## config.mk

```make
export PLATFORM = asap7
export DESIGN_NAME = window_envelope_detector_flat
export DESIGN_NICKNAME = d
export VERILOG_FILES = /design/src/rtl/window_envelope_detector_pkg.sv /design/src/rtl/window_envelope_detector_if.sv /design/src/rtl/window_envelope_detector_sample_abs.sv /design/src/rtl/window_envelope_detector.sv /design/src/flat_wrapper.sv
export SDC_FILE = /design/constraint.sdc
export NUM_CORES = 1
export LEC_CHECK = 0
export ABC_AREA = 1
export BUFFER_PORTS_ARGS = -buffer_cell BUFx2_ASAP7_75t_R
export CAP_MARGIN = 5
export CORE_ASPECT_RATIO = 0.5
export CORE_MARGIN = 1.5
export CORE_UTILIZATION = 57
export CORNER = TC
export DETAILED_ROUTE_END_ITERATION = 12
export PLACE_DENSITY = 0.89
export RECOVER_POWER = 100
export SYNTH_ARGS = -nofsm -noshare
export SYNTH_HDL_FRONTEND = slang
export SYNTH_SLANG_ARGS = --single-unit
```

## constraint.sdc

```tcl
# times in ps, capacitances in fF
create_clock -name clk -period 390 [get_ports clk]
set_input_delay 19.5 -clock clk [delete_from_list [all_inputs] [get_ports clk]]
set_output_delay 19.5 -clock clk [all_outputs]
set_load 3 [all_outputs]
```

## src/rtl/window_envelope_detector_pkg.sv

```systemverilog
`default_nettype none
// ============================================================================
// Module      : window_envelope_detector_pkg
// Description : Shared receiver-path definitions. Holds the default sample
//               width, the default window length, the envelope/threshold
//               widths and the unsigned envelope typedef used by both the
//               envelope detector and the downstream threshold tracker.
// Revision    : 1.0 - initial release
// ============================================================================
package window_envelope_detector_pkg;

   // Default signed receiver sample width.
   localparam int c_RX_IW     = 16;
   // Default samples per envelope window.
   localparam int c_RX_WINDOW = 256;
   // Threshold width of the tracker; it compares directly against envelopes.
   localparam int c_RX_TW     = c_RX_IW;

   // Unsigned envelope value as seen by the threshold tracker.
   typedef logic [c_RX_IW-1:0] env_t;
   // Threshold value in the tracker.
   typedef logic [c_RX_TW-1:0] thresh_t;

   // True when v is a non-zero power of two. Usable at elaboration time.
   function automatic bit is_pow2(input int unsigned v);
      return (v != 0) && ((v & (v - 1)) == 0);
   endfunction

endpackage : window_envelope_detector_pkg
`default_nettype wire

```

## src/rtl/window_envelope_detector_if.sv

```systemverilog
`default_nettype none
// ============================================================================
// Module      : window_envelope_detector_if
// Description : Sample-in / envelope-out bundle of the envelope detector.
//               master : sample source (drives samples and clear, observes
//                        the envelope result)
//               slave  : the detector (consumes samples, drives results)
// Signals     : clr_i          abort current window
//               sample_i       signed sample, IW bits
//               sample_valid_i sample_i valid this cycle
//               env_o          mean |sample| of last completed window
//               peak_o         max  |sample| of last completed window
//               valid_o        one-cycle pulse, env_o/peak_o updated
// Revision    : 1.0 - initial release
// ============================================================================
interface window_envelope_detector_if #(
   parameter int IW = window_envelope_detector_pkg::c_RX_IW
) ();

   logic                 clr_i;
   logic signed [IW-1:0] sample_i;
   logic                 sample_valid_i;
   logic        [IW-1:0] env_o;
   logic        [IW-1:0] peak_o;
   logic                 valid_o;

   modport master (
      output clr_i,
      output sample_i,
      output sample_valid_i,
      input  env_o,
      input  peak_o,
      input  valid_o
   );

   modport slave (
      input  clr_i,
      input  sample_i,
      input  sample_valid_i,
      output env_o,
      output peak_o,
      output valid_o
   );

endinterface : window_envelope_detector_if
`default_nettype wire

```

## src/rtl/window_envelope_detector_sample_abs.sv

```systemverilog
`default_nettype none
// ============================================================================
// Module      : window_envelope_detector_sample_abs
// Description : Registered signed-to-unsigned magnitude with valid
//               passthrough. The magnitude of the most negative input,
//               2^(IW-1), is representable in IW unsigned bits, so no
//               saturation is needed.
// Ports       : clk      system clock
//               rst      synchronous active-high reset
//               i_clr    drop the sample presented this cycle
//               i_sample signed sample
//               i_valid  i_sample valid this cycle
//               o_mag    registered |i_sample|, unsigned IW bits
//               o_valid  o_mag valid this cycle
// Revision    : 1.0 - initial release
// ============================================================================
module window_envelope_detector_sample_abs #(
   parameter int IW = 16
) (
   input  wire logic                 clk,
   input  wire logic                 rst,
   input  wire logic                 i_clr,
   input  wire logic signed [IW-1:0] i_sample,
   input  wire logic                 i_valid,
   output      logic        [IW-1:0] o_mag,
   output      logic                 o_valid
);

   logic [IW-1:0] w_mag;
   logic [IW-1:0] r_mag;
   logic          r_valid;

   // Two's-complement negate on the raw bits; for -2^(IW-1) this yields the
   // same bit pattern, which read unsigned is exactly 2^(IW-1).
   always_comb begin
      w_mag = $unsigned(i_sample);
      if (i_sample[IW-1]) begin
         w_mag = ~$unsigned(i_sample) + {{(IW-1){1'b0}}, 1'b1};
      end
   end

   always_ff @(posedge clk) begin
      if (rst || i_clr) begin
         r_mag   <= '0;
         r_valid <= 1'b0;
      end else begin
         r_valid <= i_valid;
         if (i_valid) begin
            r_mag <= w_mag;
         end
      end
   end

   assign o_mag   = r_mag;
   assign o_valid = r_valid;

endmodule : window_envelope_detector_sample_abs
`default_nettype wire

```

## src/rtl/window_envelope_detector.sv

```systemverilog
`default_nettype none
// ============================================================================
// Module      : window_envelope_detector
// Description : Converts raw signed receiver samples into a windowed envelope
//               (mean absolute value over WINDOW samples) plus the window
//               peak magnitude. One single-cycle valid_o pulse per completed
//               window; results hold between pulses.
// Ports       : clk  system clock
//               rst  synchronous active-high reset
//               bus  slave side of window_envelope_detector_if
//                    (clr_i, sample_i, sample_valid_i in;
//                     env_o, peak_o, valid_o out)
// Revision    : 1.0 - initial release
// ============================================================================
module window_envelope_detector
   import window_envelope_detector_pkg::*;
#(
   parameter int IW     = c_RX_IW,
   parameter int WINDOW = c_RX_WINDOW
) (
   input  wire logic                 clk,
   input  wire logic                 rst,
   window_envelope_detector_if.slave bus
);

   localparam int LW = $clog2(WINDOW);
   localparam int AW = IW + LW;
   localparam logic [LW-1:0] c_CNT_LAST = LW'(WINDOW - 1);

   generate
      if ((WINDOW < 2) || !is_pow2(WINDOW)) begin : g_window_check
         $error("window_envelope_detector: WINDOW must be a power of two >= 2");
      end
   endgenerate

   // ------------------------------------------------------------------------
   // Stage 1: magnitude
   // ------------------------------------------------------------------------
   logic [IW-1:0] w_mag;
   logic          w_mag_valid;

   window_envelope_detector_sample_abs #(
      .IW (IW)
   ) u_sample_abs (
      .clk      (clk),
      .rst      (rst),
      .i_clr    (bus.clr_i),
      .i_sample (bus.sample_i),
      .i_valid  (bus.sample_valid_i),
      .o_mag    (w_mag),
      .o_valid  (w_mag_valid)
   );

   // ------------------------------------------------------------------------
   // Stage 2: accumulate, peak and window count
   // ------------------------------------------------------------------------
   logic [AW-1:0] r_acc;
   logic [IW-1:0] r_run_peak;
   logic [LW-1:0] r_cnt;
   logic [IW-1:0] r_env;
   logic [IW-1:0] r_peak;
   logic          r_valid;

   // Sum split so the high part is directly the mean (divide by WINDOW).
   // WINDOW * 2^(IW-1) fits in AW bits, so the sum cannot overflow.
   logic [IW-1:0] w_sum_hi;
   logic [LW-1:0] w_sum_lo;
   logic [IW-1:0] w_peak_next;
   logic          w_last;

   assign {w_sum_hi, w_sum_lo} = r_acc + {{LW{1'b0}}, w_mag};
   assign w_peak_next          = (w_mag > r_run_peak) ? w_mag : r_run_peak;
   assign w_last               = (r_cnt == c_CNT_LAST);

   always_ff @(posedge clk) begin
      if (rst) begin
         r_acc      <= '0;
         r_run_peak <= '0;
         r_cnt      <= '0;
         r_env      <= '0;
         r_peak     <= '0;
         r_valid    <= 1'b0;
      end else begin
         r_valid <= 1'b0;
         // Clear wins over an in-flight magnitude and suppresses any
         // completion it would have produced; results keep their values.
         if (bus.clr_i) begin
            r_acc      <= '0;
            r_run_peak <= '0;
            r_cnt      <= '0;
         end else if (w_mag_valid) begin
            if (w_last) begin
               r_env      <= w_sum_hi;
               r_peak     <= w_peak_next;
               r_valid    <= 1'b1;
               r_acc      <= '0;
               r_run_peak <= '0;
               r_cnt      <= '0;
            end else begin
               r_acc      <= {w_sum_hi, w_sum_lo};
               r_run_peak <= w_peak_next;
               r_cnt      <= r_cnt + {{(LW-1){1'b0}}, 1'b1};
            end
         end
      end
   end

   assign bus.env_o   = r_env;
   assign bus.peak_o  = r_peak;
   assign bus.valid_o = r_valid;

endmodule : window_envelope_detector
`default_nettype wire

```

## src/flat_wrapper.sv

```systemverilog
// flat-port wrapper written by rule: the top's interface ports become plain ports
module window_envelope_detector_flat import window_envelope_detector_pkg::*;
#(
   parameter int IW     = c_RX_IW,
   parameter int WINDOW = c_RX_WINDOW
)
  (clk, rst, bus_clr_i, bus_sample_i, bus_sample_valid_i, bus_env_o, bus_peak_o, bus_valid_o);
  window_envelope_detector_if #(.IW(IW)) bus_i ();
  input  wire logic clk;
  input  wire logic rst;
  input wire logic [$bits(bus_i.clr_i)-1:0] bus_clr_i;
  input wire logic [$bits(bus_i.sample_i)-1:0] bus_sample_i;
  input wire logic [$bits(bus_i.sample_valid_i)-1:0] bus_sample_valid_i;
  output wire logic [$bits(bus_i.env_o)-1:0] bus_env_o;
  output wire logic [$bits(bus_i.peak_o)-1:0] bus_peak_o;
  output wire logic [$bits(bus_i.valid_o)-1:0] bus_valid_o;
  assign bus_i.clr_i = bus_clr_i;
  assign bus_i.sample_i = bus_sample_i;
  assign bus_i.sample_valid_i = bus_sample_valid_i;
  assign bus_env_o = bus_i.env_o;
  assign bus_peak_o = bus_i.peak_o;
  assign bus_valid_o = bus_i.valid_o;
  window_envelope_detector #(.IW(IW), .WINDOW(WINDOW)) u_core (.clk(clk), .rst(rst), .bus(bus_i));
endmodule
```

==> results by group, run 1 <==
Setup path
  • Critical R2R Capture: u_core.r_run_peak[4]$_SDFFE_PP0P_
  • Crit-path max FO: 16
  • Worst r2r src: u_core.u_sample_abs.o_mag[15]$_SDFFE_PP0P_
  • Cells on worst reg2reg path: 11
  • FF-to-FF setup slack: between 20 and 30 ps
  • CP startpoint kind: flop
  • Critical Path RT: between 400 and 500 ps
  • Setup crit end kind: flop
  • Worst Path Class, Setup: reg -> reg
  • Worst path arrival time: roughly 410 ps

Floorplan
  • Num rows: 35
  • Core area: approximately 180 um^2
  • Initial Util: approximately 59%
  • Boundary Pins: 53
  • Die area: between 200 and 300 um^2
  • Chip Width: around 23 um
  • Die Span Y: ~13 um

Placed design
  • Dpl cells: ~1000
  • Post-DP HPWL: 1.66 mm
  • Buffers added on ports: 52
  • GP Congestion: ~0.60
  • Place WS: 44.2 ps

Timing
  • Final Skew: 6.09 ps
  • Unrepaired setup endpoints after global routing: false
  • Slew headroom: ~50%
  • Final worst path period need: between 300 and 400 ps
  • Final period utilization: 93.0%
  • Highest clock rate: ~2800 MHz
  • Pins over their slew limit: 0
  • Final worst slack: 27.3 ps
  • Final Hold Fails: 0
  • Setup violators final: 0
  • Total negative slack: 0 ps
  • Pin slew with the least headroom to its limit: around 160 ps

GRT
  • Pin count of the biggest net entering global routing: 37
  • GRT overflow: 0
  • First-pass GRT wire length: about 3.3 mm
  • Vias in the first global route: between 7000 and 8000
  • Total GRT Usage: under 10%

Finish
  • Layout cell share with drive strength beyond 1: between 20% and 30%
  • Fin nets: 1002
  • Cell Count, Final, Fillers Out: roughly 1100
  • Antenna cells: 0
  • Commonest non-fill, non-tap cell in the layout: NOR2x1
  • Most frequent cells in the layout: 133 x NOR2x1, 125 x INVx1, 114 x AOI21x1
  • Area delta synth->final: 6.68%

Power
  • Internal power: roughly 400 uW
  • LEAKAGE: approximately 0.11 uW
  • Logic pwr share: 20.5%
  • Clk pwr share: approximately 29%
  • Sw frac: 33.0%
  • Seq pwr share: about half
  • Net Switching: between 150 and 200 uW
  • Power per cell area: ~5000 nW/um^2
  • Overall Power: between 500 and 600 uW
  • VDD IR max: roughly 0.0022 V

Hold path
  • Hold path depth: 4
  • Hold Path Class: in -> reg
  • Worst hold path startpoint: bus_sample_i[5]
  • Hold Path Sink: u_core.u_sample_abs.o_mag[5]$_SDFFE_PP0P_

Routing
  • Routed wire length: between 2 and 2.5 mm
  • Drt pass-1 iters: 4
  • Vias: between 7000 and 8000
  • Post-DRT Antenna Nets: 0
  • Iteration-0 DRC Markers: 113
  • Drt drc: 0
  • Vias per inst: 7.13
  • DR WL/cell: 1.91 um

Logic synthesis
  • Seq/Total Area, Yosys: 26.4%
  • Warnings, synthesis: 1
  • Avg Inst Size Synth: roughly 0.12 um^2
  • Syn Nets: 944
  • FF+latch count, synth: 98
  • Mapped Area: 108 um^2
  • Cell variety after synth: 35
  • Syn Inst Count: 923

Clock tree
  • CTS H-tree depth: 3
  • CTS buffer count: 9
  • Clock transition at path regs: about 34 ps
  • Clock latency on the worst-skew pair: a little under 70 ps
  • CTS max path bufs: 2
  • TritonCTS clock tree: done
  • Root buffer cell: BUFx4
  • Clock Sinks: between 90 and 100

Job
  • # Max-Cap Violations: 0

Run status
  • Status: complete, no violations
## per-layer routing
metal | GRT usage (%) | wire (um) | vias up
M3 | 17.7 | 961 | 407
M5 | 1.75 | 51 | 0
M6 | 0 | 0 | 0
M1 | - | - | 3033
M2 | 21.0 | 795 | 4024
M7 | 0 | 0 | -
M4 | 1.49 | 209 | 66
## cells by family (layout without fill, tap and decap cells)
logic type | after synthesis | in the layout | synth area share (%)
XOR/XNOR | 59 | 59 | 8.75
AO/OA/AOI/OAI | 277 | 277 | 28.7
AND/OR/NAND/NOR | 304 | 304 | 26.4
flip-flops | 98 | 98 | 26.4
buffers and inverters | 182 | 245 | 9.32
adder cells (fa/ha/maj) | 3 | 3 | 0.430
## flip-flops by register name (all words and copies together) (netlist names)
signal and cells:
u_core.bus.valid_o 1, u_core.r_cnt 8, u_core.r_acc 24, u_core.bus.env_o 16
u_core.r_run_peak 16, u_core.bus.peak_o 16, u_core.u_sample_abs.o_mag 16, u_core.u_sample_abs.o_valid 1
## power by group through the flow
stage / clock network (uW) / registers [uW] / logic [uW]
5_1_grt: 181 / 302 / 127
6_report: 171 / 302 / 122
2_1_floorplan: 0 / 313 / 108
4_1_cts: 172 / 302 / 123
3_3_place_gp: 0 / 315 / 118
3_5_place_dp: 0 / 315 / 119
## how the worst max path moves through the flow
stage                                                     startpoint                                end  slack, ps  cells after the start
after floorplan            u_core.u_sample_abs.o_mag[0]$_SDFFE_PP0P_      u_core.r_acc[20]$_SDFFE_PP0P_         53                     12
after global placement                  u_core.r_acc[0]$_SDFFE_PP0P_      u_core.r_acc[16]$_SDFFE_PP0P_         50                     11
after detailed placement                u_core.r_acc[0]$_SDFFE_PP0P_      u_core.r_acc[16]$_SDFFE_PP0P_         44                     11
after CTS                               u_core.r_acc[0]$_SDFFE_PP0P_      u_core.r_acc[16]$_SDFFE_PP0P_         41                     11
after global routing      u_core.u_sample_abs.o_mag[15]$_SDFFE_PP0P_  u_core.bus.peak_o[4]$_SDFFE_PP0P_         13                     11
final                     u_core.u_sample_abs.o_mag[15]$_SDFFE_PP0P_  u_core.r_run_peak[4]$_SDFFE_PP0P_         27                     11
## stage by stage
stage | area (um^2) | hold WS [ps] | util [%]
after global placement | 113 | 53.4 | 61.3
after detailed placement | 113 | 53.9 | 61.3
after global routing | 116 | 1.47 | 63.0
after floorplan | 108 | 30.2 | -
final | 116 | 2.33 | 63.0
after CTS | 116 | 1.76 | 63.0
## area by class of cell
| cell class | count | area, um^2 |
|---|---|---|
| repair buffers | 101 | 7.79 |
| well taps | 70 | 2.04 |
| flip-flops and latches | 98 | 28.6 |
| clock buffers | 9 | 0.919 |
| multi-input cells | 643 | 69.8 |
| fillers | 925 | 68.0 |
| inverters | 128 | 5.64 |
| clock inverters | 7 | 0.962 |
## repair_timing
item / CTS / global route
hold endpoints to repair: 17 / 0
hold buffers: 18 / 0
setup buffers: 0 / 0
resized for setup: 0 / 0
## critical path, cell delays in order (launching register included)
cell	delay (ps)
DFFHQNx1	65
BUFx2	37
INVx1	32
MAJx2	32
AOI21x1	14
INVx1	15
NOR2x1	14
NAND2x1	13
BUFx2	53
AND2x2	39
OAI21x1	12
AOI21x1	16
## Yosys cell counts, drive strengths merged
master,n,area share [%]
AOI21,114,12
NOR3,7,1.0
OA211,2,0.22
NAND3,9,1.3
MAJ,2,0.24
INV,128,5.2
BUF,54,4.1
AND4,1,0.094
OR2,12,0.97
OAI22,1,0.13
AOI211,3,0.48
OAI21,82,8.8
AND2,10,0.81
AO22,2,0.26
OA21,50,4.7
NOR2,144,12
AND3,16,1.3
XOR2,39,5.8
AO21,23,1.9
DFFHQN,98,26
NAND2,98,8.1
XNOR2,20,3.0
OR3,4,0.32
FA,1,0.19
OR4,3,0.28
(Power assumes the default switching activity.)
==> inputs of run 2 (changes only) <==
Settings changed: BUFFER_PORTS_ARGS -buffer_cell BUFx2_ASAP7_75t_R to -buffer_cell BUFx3_ASAP7_75t_R.
==> run 2 against run 1 <==
  * Clock-buffer cell count increased by 1
  * Cell count is 0.19% higher
  * Die area unchanged
  * First-iteration DRC count is 13% lower
  * Clock power grew 4%
  * Critical path type unchanged
==> results by group, run 2 (same netlist as run 1, synthesis figures left out) <==
Routing
  • Vias: around 7400
  • Drt pass-1 iters: 4
  • Routed wire length: approximately 2.0 mm
  • DR WL/cell: around 1.9 um
  • Vias per inst: 6.96
  • Drt drc: 0
  • Iteration-0 DRC Markers: 98
  • Post-DRT Antenna Nets: 0

Run status
  • Status: complete, no violations

Finish
  • Filler cell count: 922
  • Top reg by flops: u_core.r_acc
  • Fin nets: around 1000
  • Most frequent cells in the layout: 133 x NOR2x1, 125 x INVx1, 114 x AOI21x1
  • Layout cell share with drive strength beyond 1: 27.3%
  • Commonest non-fill, non-tap cell in the layout: NOR2x1
  • Core Util, Final: 63.2%
  • Cell Count, Final, Fillers Out: ~1100
  • Area of the multi-input gates: 69.8 um^2
  • Register Area: ~29 um^2
  • Antenna cells: 0
  • Max FFs per register: 24
  • Area delta synth->final: 7.11%

Power
  • Internal power: a little over 400 uW
  • Sw frac: between 30% and 40%
  • Clk pwr share: between 20 and 30%
  • Logic pwr share: roughly 21%
  • VDD IR max: about 0.0024 V
  • LEAKAGE: around 0.11 uW
  • Net Switching: 198 uW
  • Power per cell area: between 5000 and 6000 nW/um^2
  • Seq pwr share: 50.1%

Timing
  • Setup violators final: 0
  • Slew headroom: a little under two fifths
  • Pins over their slew limit: 0
  • Final hold slack: approximately 2.4 ps
  • Pin slew with the least headroom to its limit: between 200 and 250 ps
  • Final Hold Fails: 0
  • Final worst path period need: roughly 360 ps
  • Final period utilization: between 90% and 100%
  • Highest clock rate: ~2800 MHz
  • Total negative slack: 0 ps
  • Unrepaired setup endpoints after global routing: false
  • Final Skew: roughly 6.4 ps

Placed design
  • Dpl cells: 1020
  • GP Congestion: 0.594
  • Buffers added on ports: 52
  • Post-DP HPWL: between 1.5 and 2 mm

Setup path
  • Crit path cell chain: XNOR2x1, NAND2x1, NOR2x1, NAND2x1, NOR2x2, NAND2x1, NAND2x1, BUFx2, NOR2x1, NOR2x1, AOI21x1
  • FF-to-FF setup slack: between 30 and 40 ps
  • Setup crit end kind: flop
  • Worst Path Class, Setup: reg -> reg
  • Critical Path RT: about 440 ps
  • Worst r2r src: u_core.r_run_peak[15]$_SDFFE_PP0P_
  • Delay-heaviest family, CP: simple AND/OR/NAND/NOR gates
  • Slowest CP cell: DFFHQNx1
  • Worst path arrival time: approximately 410 ps
  • Slowest Stage Delay on Critical Path: ~76 ps
  • CP dominant cell by count: NAND2x1
  • Crit-path max FO: 16
  • CP startpoint kind: flop
  • CP startpoint: u_core.r_run_peak[15]$_SDFFE_PP0P_
  • Crit path buffers/inverters: 1

Clock tree
  • Root buffer cell: BUFx4
  • Clock Sinks: 98
  • CTS H-tree depth: 3
  • # resized after CTS: 0
  • CTS buffer count: 9
  • CTS max path bufs: 2
  • Postcts setup bufs: 0
  • Clock transition at path regs: between 30 and 40 ps
  • TritonCTS clock tree: done
  • Clock latency on the worst-skew pair: 69 ps

Floorplan
  • Die Span Y: roughly 13 um
  • Core area: 184 um^2
  • Num rows: 35
  • Initial Util: between 50% and 60%
  • Die area: 287 um^2
  • Boundary Pins: 53
  • Chip Width: 22.5 um

Job
  • # Max-Cap Violations: 0

GRT
  • Pin count of the biggest net entering global routing: 37
  • Total GRT Usage: under 10%
  • GRT overflow: 0
  • Vias in the first global route: 7042
  • First-pass GRT wire length: between 3 and 4 mm

Hold path
  • Hold Path Class: in -> reg
  • Worst hold path startpoint: bus_sample_i[15]
-- run 2: cell types whose count changed in the layout (fill, tap and decap cells not counted) --
cell / delta
BUFx2: -11
BUFx3: +12
BUFx4f: +1
BUFx6f: +1
INVx3: -2
INVx5: +1
-- run 2: worst paths after layout --
| kind | to | cells past startpoint |
|---|---|---|
| max | u_core.bus.peak_o[4]$_SDFFE_PP0P_ | 11 |
| min | u_core.u_sample_abs.o_mag[11]$_SDFFE_PP0P_ | 4 |
| max reg2reg | u_core.bus.peak_o[4]$_SDFFE_PP0P_ | 11 |
| min reg2reg | u_core.r_cnt[7]$_SDFFE_PP0P_ | 1 |
-- run 2: layer usage --
| metal | global-route usage, % | wire [um] |
|---|---|---|
| M4 | 2.01 | 233 |
| M3 | 18.4 | 997 |
| M6 | 0 | 0 |
| M5 | 1.46 | 42 |
| M2 | 20.4 | 768 |
| M7 | 0 | 0 |
-- run 2: timing repair --
action | CTS | global route
hold buffers | 20 | 2
setup endpoints to repair | 0 | 0
hold endpoints to repair | 19 | 2
-- run 2: power groups by stage --
stage,Combinational (uW),Clock [uW],Sequential (uW)
global route,129,186,302
finish,124,177,302
detailed placement,121,0,315
floorplan,108,0,313
global placement,119,0,315
CTS,125,178,302
-- run 2: worst register-to-register path: stages, from the launching register on --
cell and delay, ps:
DFFHQNx1 76, XNOR2x1 34, NAND2x1 24, NOR2x1 16
NAND2x1 28, NOR2x2 21, NAND2x1 18, NAND2x1 10
BUFx2 49, NOR2x1 34, NOR2x1 21, AOI21x1 14
-- run 2: layout make-up --
type | count | area share (%)
Inverter | 128 | 4.86
Multi-Input combinational cell | 643 | 60.1
Clock buffer | 10 | 0.891
Sequential cell | 98 | 24.6
Timing Repair Buffer | 103 | 7.04
Tap cell | 70 | 1.76
Clock inverter | 6 | 0.791
-- run 2: stage by stage --
| step | setup WS (ps) | power, uW | instance area [um^2] |
|---|---|---|---|
| 6_report | 31.0 | 602 | 116 |
| 3_5_place_dp | 45.2 | 436 | 113 |
| 5_1_grt | 18.9 | 616 | 116 |
| 4_1_cts | 37.4 | 604 | 117 |
| 2_1_floorplan | 53.4 | 421 | 108 |
| 3_3_place_gp | 51.5 | 434 | 113 |
==> inputs of run 3 (changes only) <==
==> constraint.sdc (replaced) <==
# times in ps, capacitances in fF
create_clock -name clk -period 390 [get_ports clk]
set_input_delay 78 -clock clk [delete_from_list [all_inputs] [get_ports clk]]
set_output_delay 78 -clock clk [all_outputs]
set_load 3 [all_outputs]
==> run 3 against run 2 <==
  * Combinational power fell by 4%
  * Clock power rose by 6%
  * Die area did not move
  * Via count rose by 0.79%
  * Clock-buffer cell count rose by 2
  * Flip-flop and latch count did not move
==> results by group, run 3 (same netlist as run 1, synthesis figures left out) <==
Run status
  • Status: complete, no violations

Timing
  • Unrepaired setup endpoints after global routing: false
  • Setup violators final: 0
  • Pins over their slew limit: 0
  • Total negative slack: 0 ps
  • Final period utilization: 92.0%
  • Pin slew with the least headroom to its limit: ~150 ps
  • Highest clock rate: 2790 MHz
  • Final worst slack: 31.1 ps
  • Final hold slack: about 36 ps
  • Slew headroom: between 50% and 60%
  • Final Skew: around 5.8 ps
  • Final Hold Fails: 0
  • Final worst path period need: 359 ps

Power
  • Net Switching: roughly 180 uW
  • Power per cell area: roughly 5300 nW/um^2
  • Seq pwr share: between 40% and 50%
  • Logic pwr share: 19.6%
  • Sw frac: a little under a third
  • Internal power: 422 uW
  • LEAKAGE: 0.106 uW
  • VDD IR max: 0.00193 V
  • Clk pwr share: 30.8%

Finish
  • Most frequent cells in the layout: 136 x NOR2x1, 125 x INVx1, 114 x AOI21x1
  • Area delta synth->final: 5.89%
  • Top reg by flops: u_core.r_acc
  • Antenna cells: 0
  • Layout cell share with drive strength beyond 1: 25.5%
  • Core Util, Final: between 60% and 70%
  • Filler cell count: around 940
  • Fin nets: between 900 and 1000
  • Commonest non-fill, non-tap cell in the layout: NOR2x1
  • Design area: around 110 um^2
  • Max FFs per register: 24

Routing
  • Drt drc: 0
  • Iteration-0 DRC Markers: 84
  • Post-DRT Antenna Nets: 0
  • Drt pass-1 iters: 4
  • M3 wire len: ~1 mm
  • DR WL/cell: roughly 2.0 um
  • Routed wire length on M4: between 200 and 250 um
  • Vias: about 7400
  • WL M2: ~780 um
  • Routed wire length: approximately 2 mm
  • Vias per inst: about 7.1

Setup path
  • CP dominant cell by count: AOI21x1
  • Worst path arrival time: 411 ps
  • Critical Path RT: approximately 440 ps
  • Slowest Stage Delay on Critical Path: approximately 80 ps
  • CP startpoint kind: flop
  • Crit path cell chain: NOR2x1, INVx1, FAx1, INVx1, NOR2x1, AOI21x1, OAI21x1, AOI21x1, INVx1, AOI21x1, OAI21x1, AOI21x1
  • Setup crit end kind: flop
  • Worst Path Class, Setup: reg -> reg
  • FF-to-FF setup slack: a little over 30 ps
  • Slowest CP cell: DFFHQNx1
  • Crit-path max FO: 5

GRT
  • Vias in the first global route: between 7000 and 8000
  • GRT overflow: 0
  • Pin count of the biggest net entering global routing: 33
  • Total GRT Usage: under 10%
  • First-pass GRT wire length: ~3.4 mm

Clock tree
  • Root buffer cell: BUFx4
  • CTS max path bufs: 2
  • Postcts setup bufs: 0
  • Clock latency on the worst-skew pair: ~70 ps
  • CTS buffer count: 9
  • Clock transition at path regs: 33 ps
  • Clock Sinks: 98
  • TritonCTS clock tree: done
  • CTS H-tree depth: 3
  • Hold_buf cts: 0
  • # resized after CTS: 0

Placed design
  • Post-DP HPWL: around 1.7 mm
  • Placed Area: between 100 and 150 um^2
  • GP Congestion: between 0.6 and 0.7
  • Buffers added on ports: 52
  • Place WS: 29.2 ps

Job
  • # Max-Cap Violations: 0

Floorplan
  • Boundary Pins: 53
  • Die Span Y: 12.8 um
  • Num rows: 35
  • Initial Util: between 50% and 60%
  • Chip Width: around 23 um
  • Core area: between 150 and 200 um^2
  • Die area: ~290 um^2

Hold path
  • Hold Path Class: in -> reg
-- run 3: stage by stage --
step,power [uW],std cells
floorplan,421,923
global placement,435,1023
detailed placement,436,1023
CTS,609,1038
global route,621,1038
finish,607,1038
-- run 3: layout make-up --
| type | count | area (um^2) | area share [%] |
|---|---|---|---|
| flip-flops and latches | 98 | 28.6 | 24.9 |
| clock buffers | 12 | 1.53 | 1.33 |
| well taps | 70 | 2.04 | 1.78 |
| multi-input cells | 643 | 69.6 | 60.6 |
| inverters | 128 | 5.64 | 4.91 |
| clock inverters | 3 | 0.539 | 0.470 |
| repair buffers | 84 | 6.91 | 6.02 |
-- run 3: power groups by stage --
stage               clock network, uW  logic, uW  registers [uW]
finish                            187        119             302
global route                      196        124             302
CTS                               186        121             302
detailed placement                  0        121             315
global placement                    0        120             315
floorplan                           0        108             313
-- run 3: layer usage --
metal	track usage, %	share of wire (%)
M2	20.7	38
M3	18.4	49
M4	2.06	11
M5	1.59	1.9
M6	0	0
M7	0	0
-- run 3: path summary, 6_finish.rpt --
check,depth (start not counted),startpoint,to
worst min-delay path,2,bus_sample_valid_i,u_core.u_sample_abs.o_mag[13]$_SDFFE_PP0P_
worst max register to register,12,u_core.u_sample_abs.o_mag[0]$_SDFFE_PP0P_,u_core.r_acc[20]$_SDFFE_PP0P_
worst max-delay path,12,u_core.u_sample_abs.o_mag[0]$_SDFFE_PP0P_,u_core.r_acc[20]$_SDFFE_PP0P_
worst min register to register,1,u_core.r_cnt[7]$_SDFFE_PP0P_,u_core.r_cnt[7]$_SDFFE_PP0P_
-- run 3: worst max-delay path, delay by kind of cell, from the launching register on --
kind	cells	cell delay [ps]
compound gates	6	117
fa+ha+maj	1	33
buf+inv	3	64
flops	1	78
simple gates	2	50
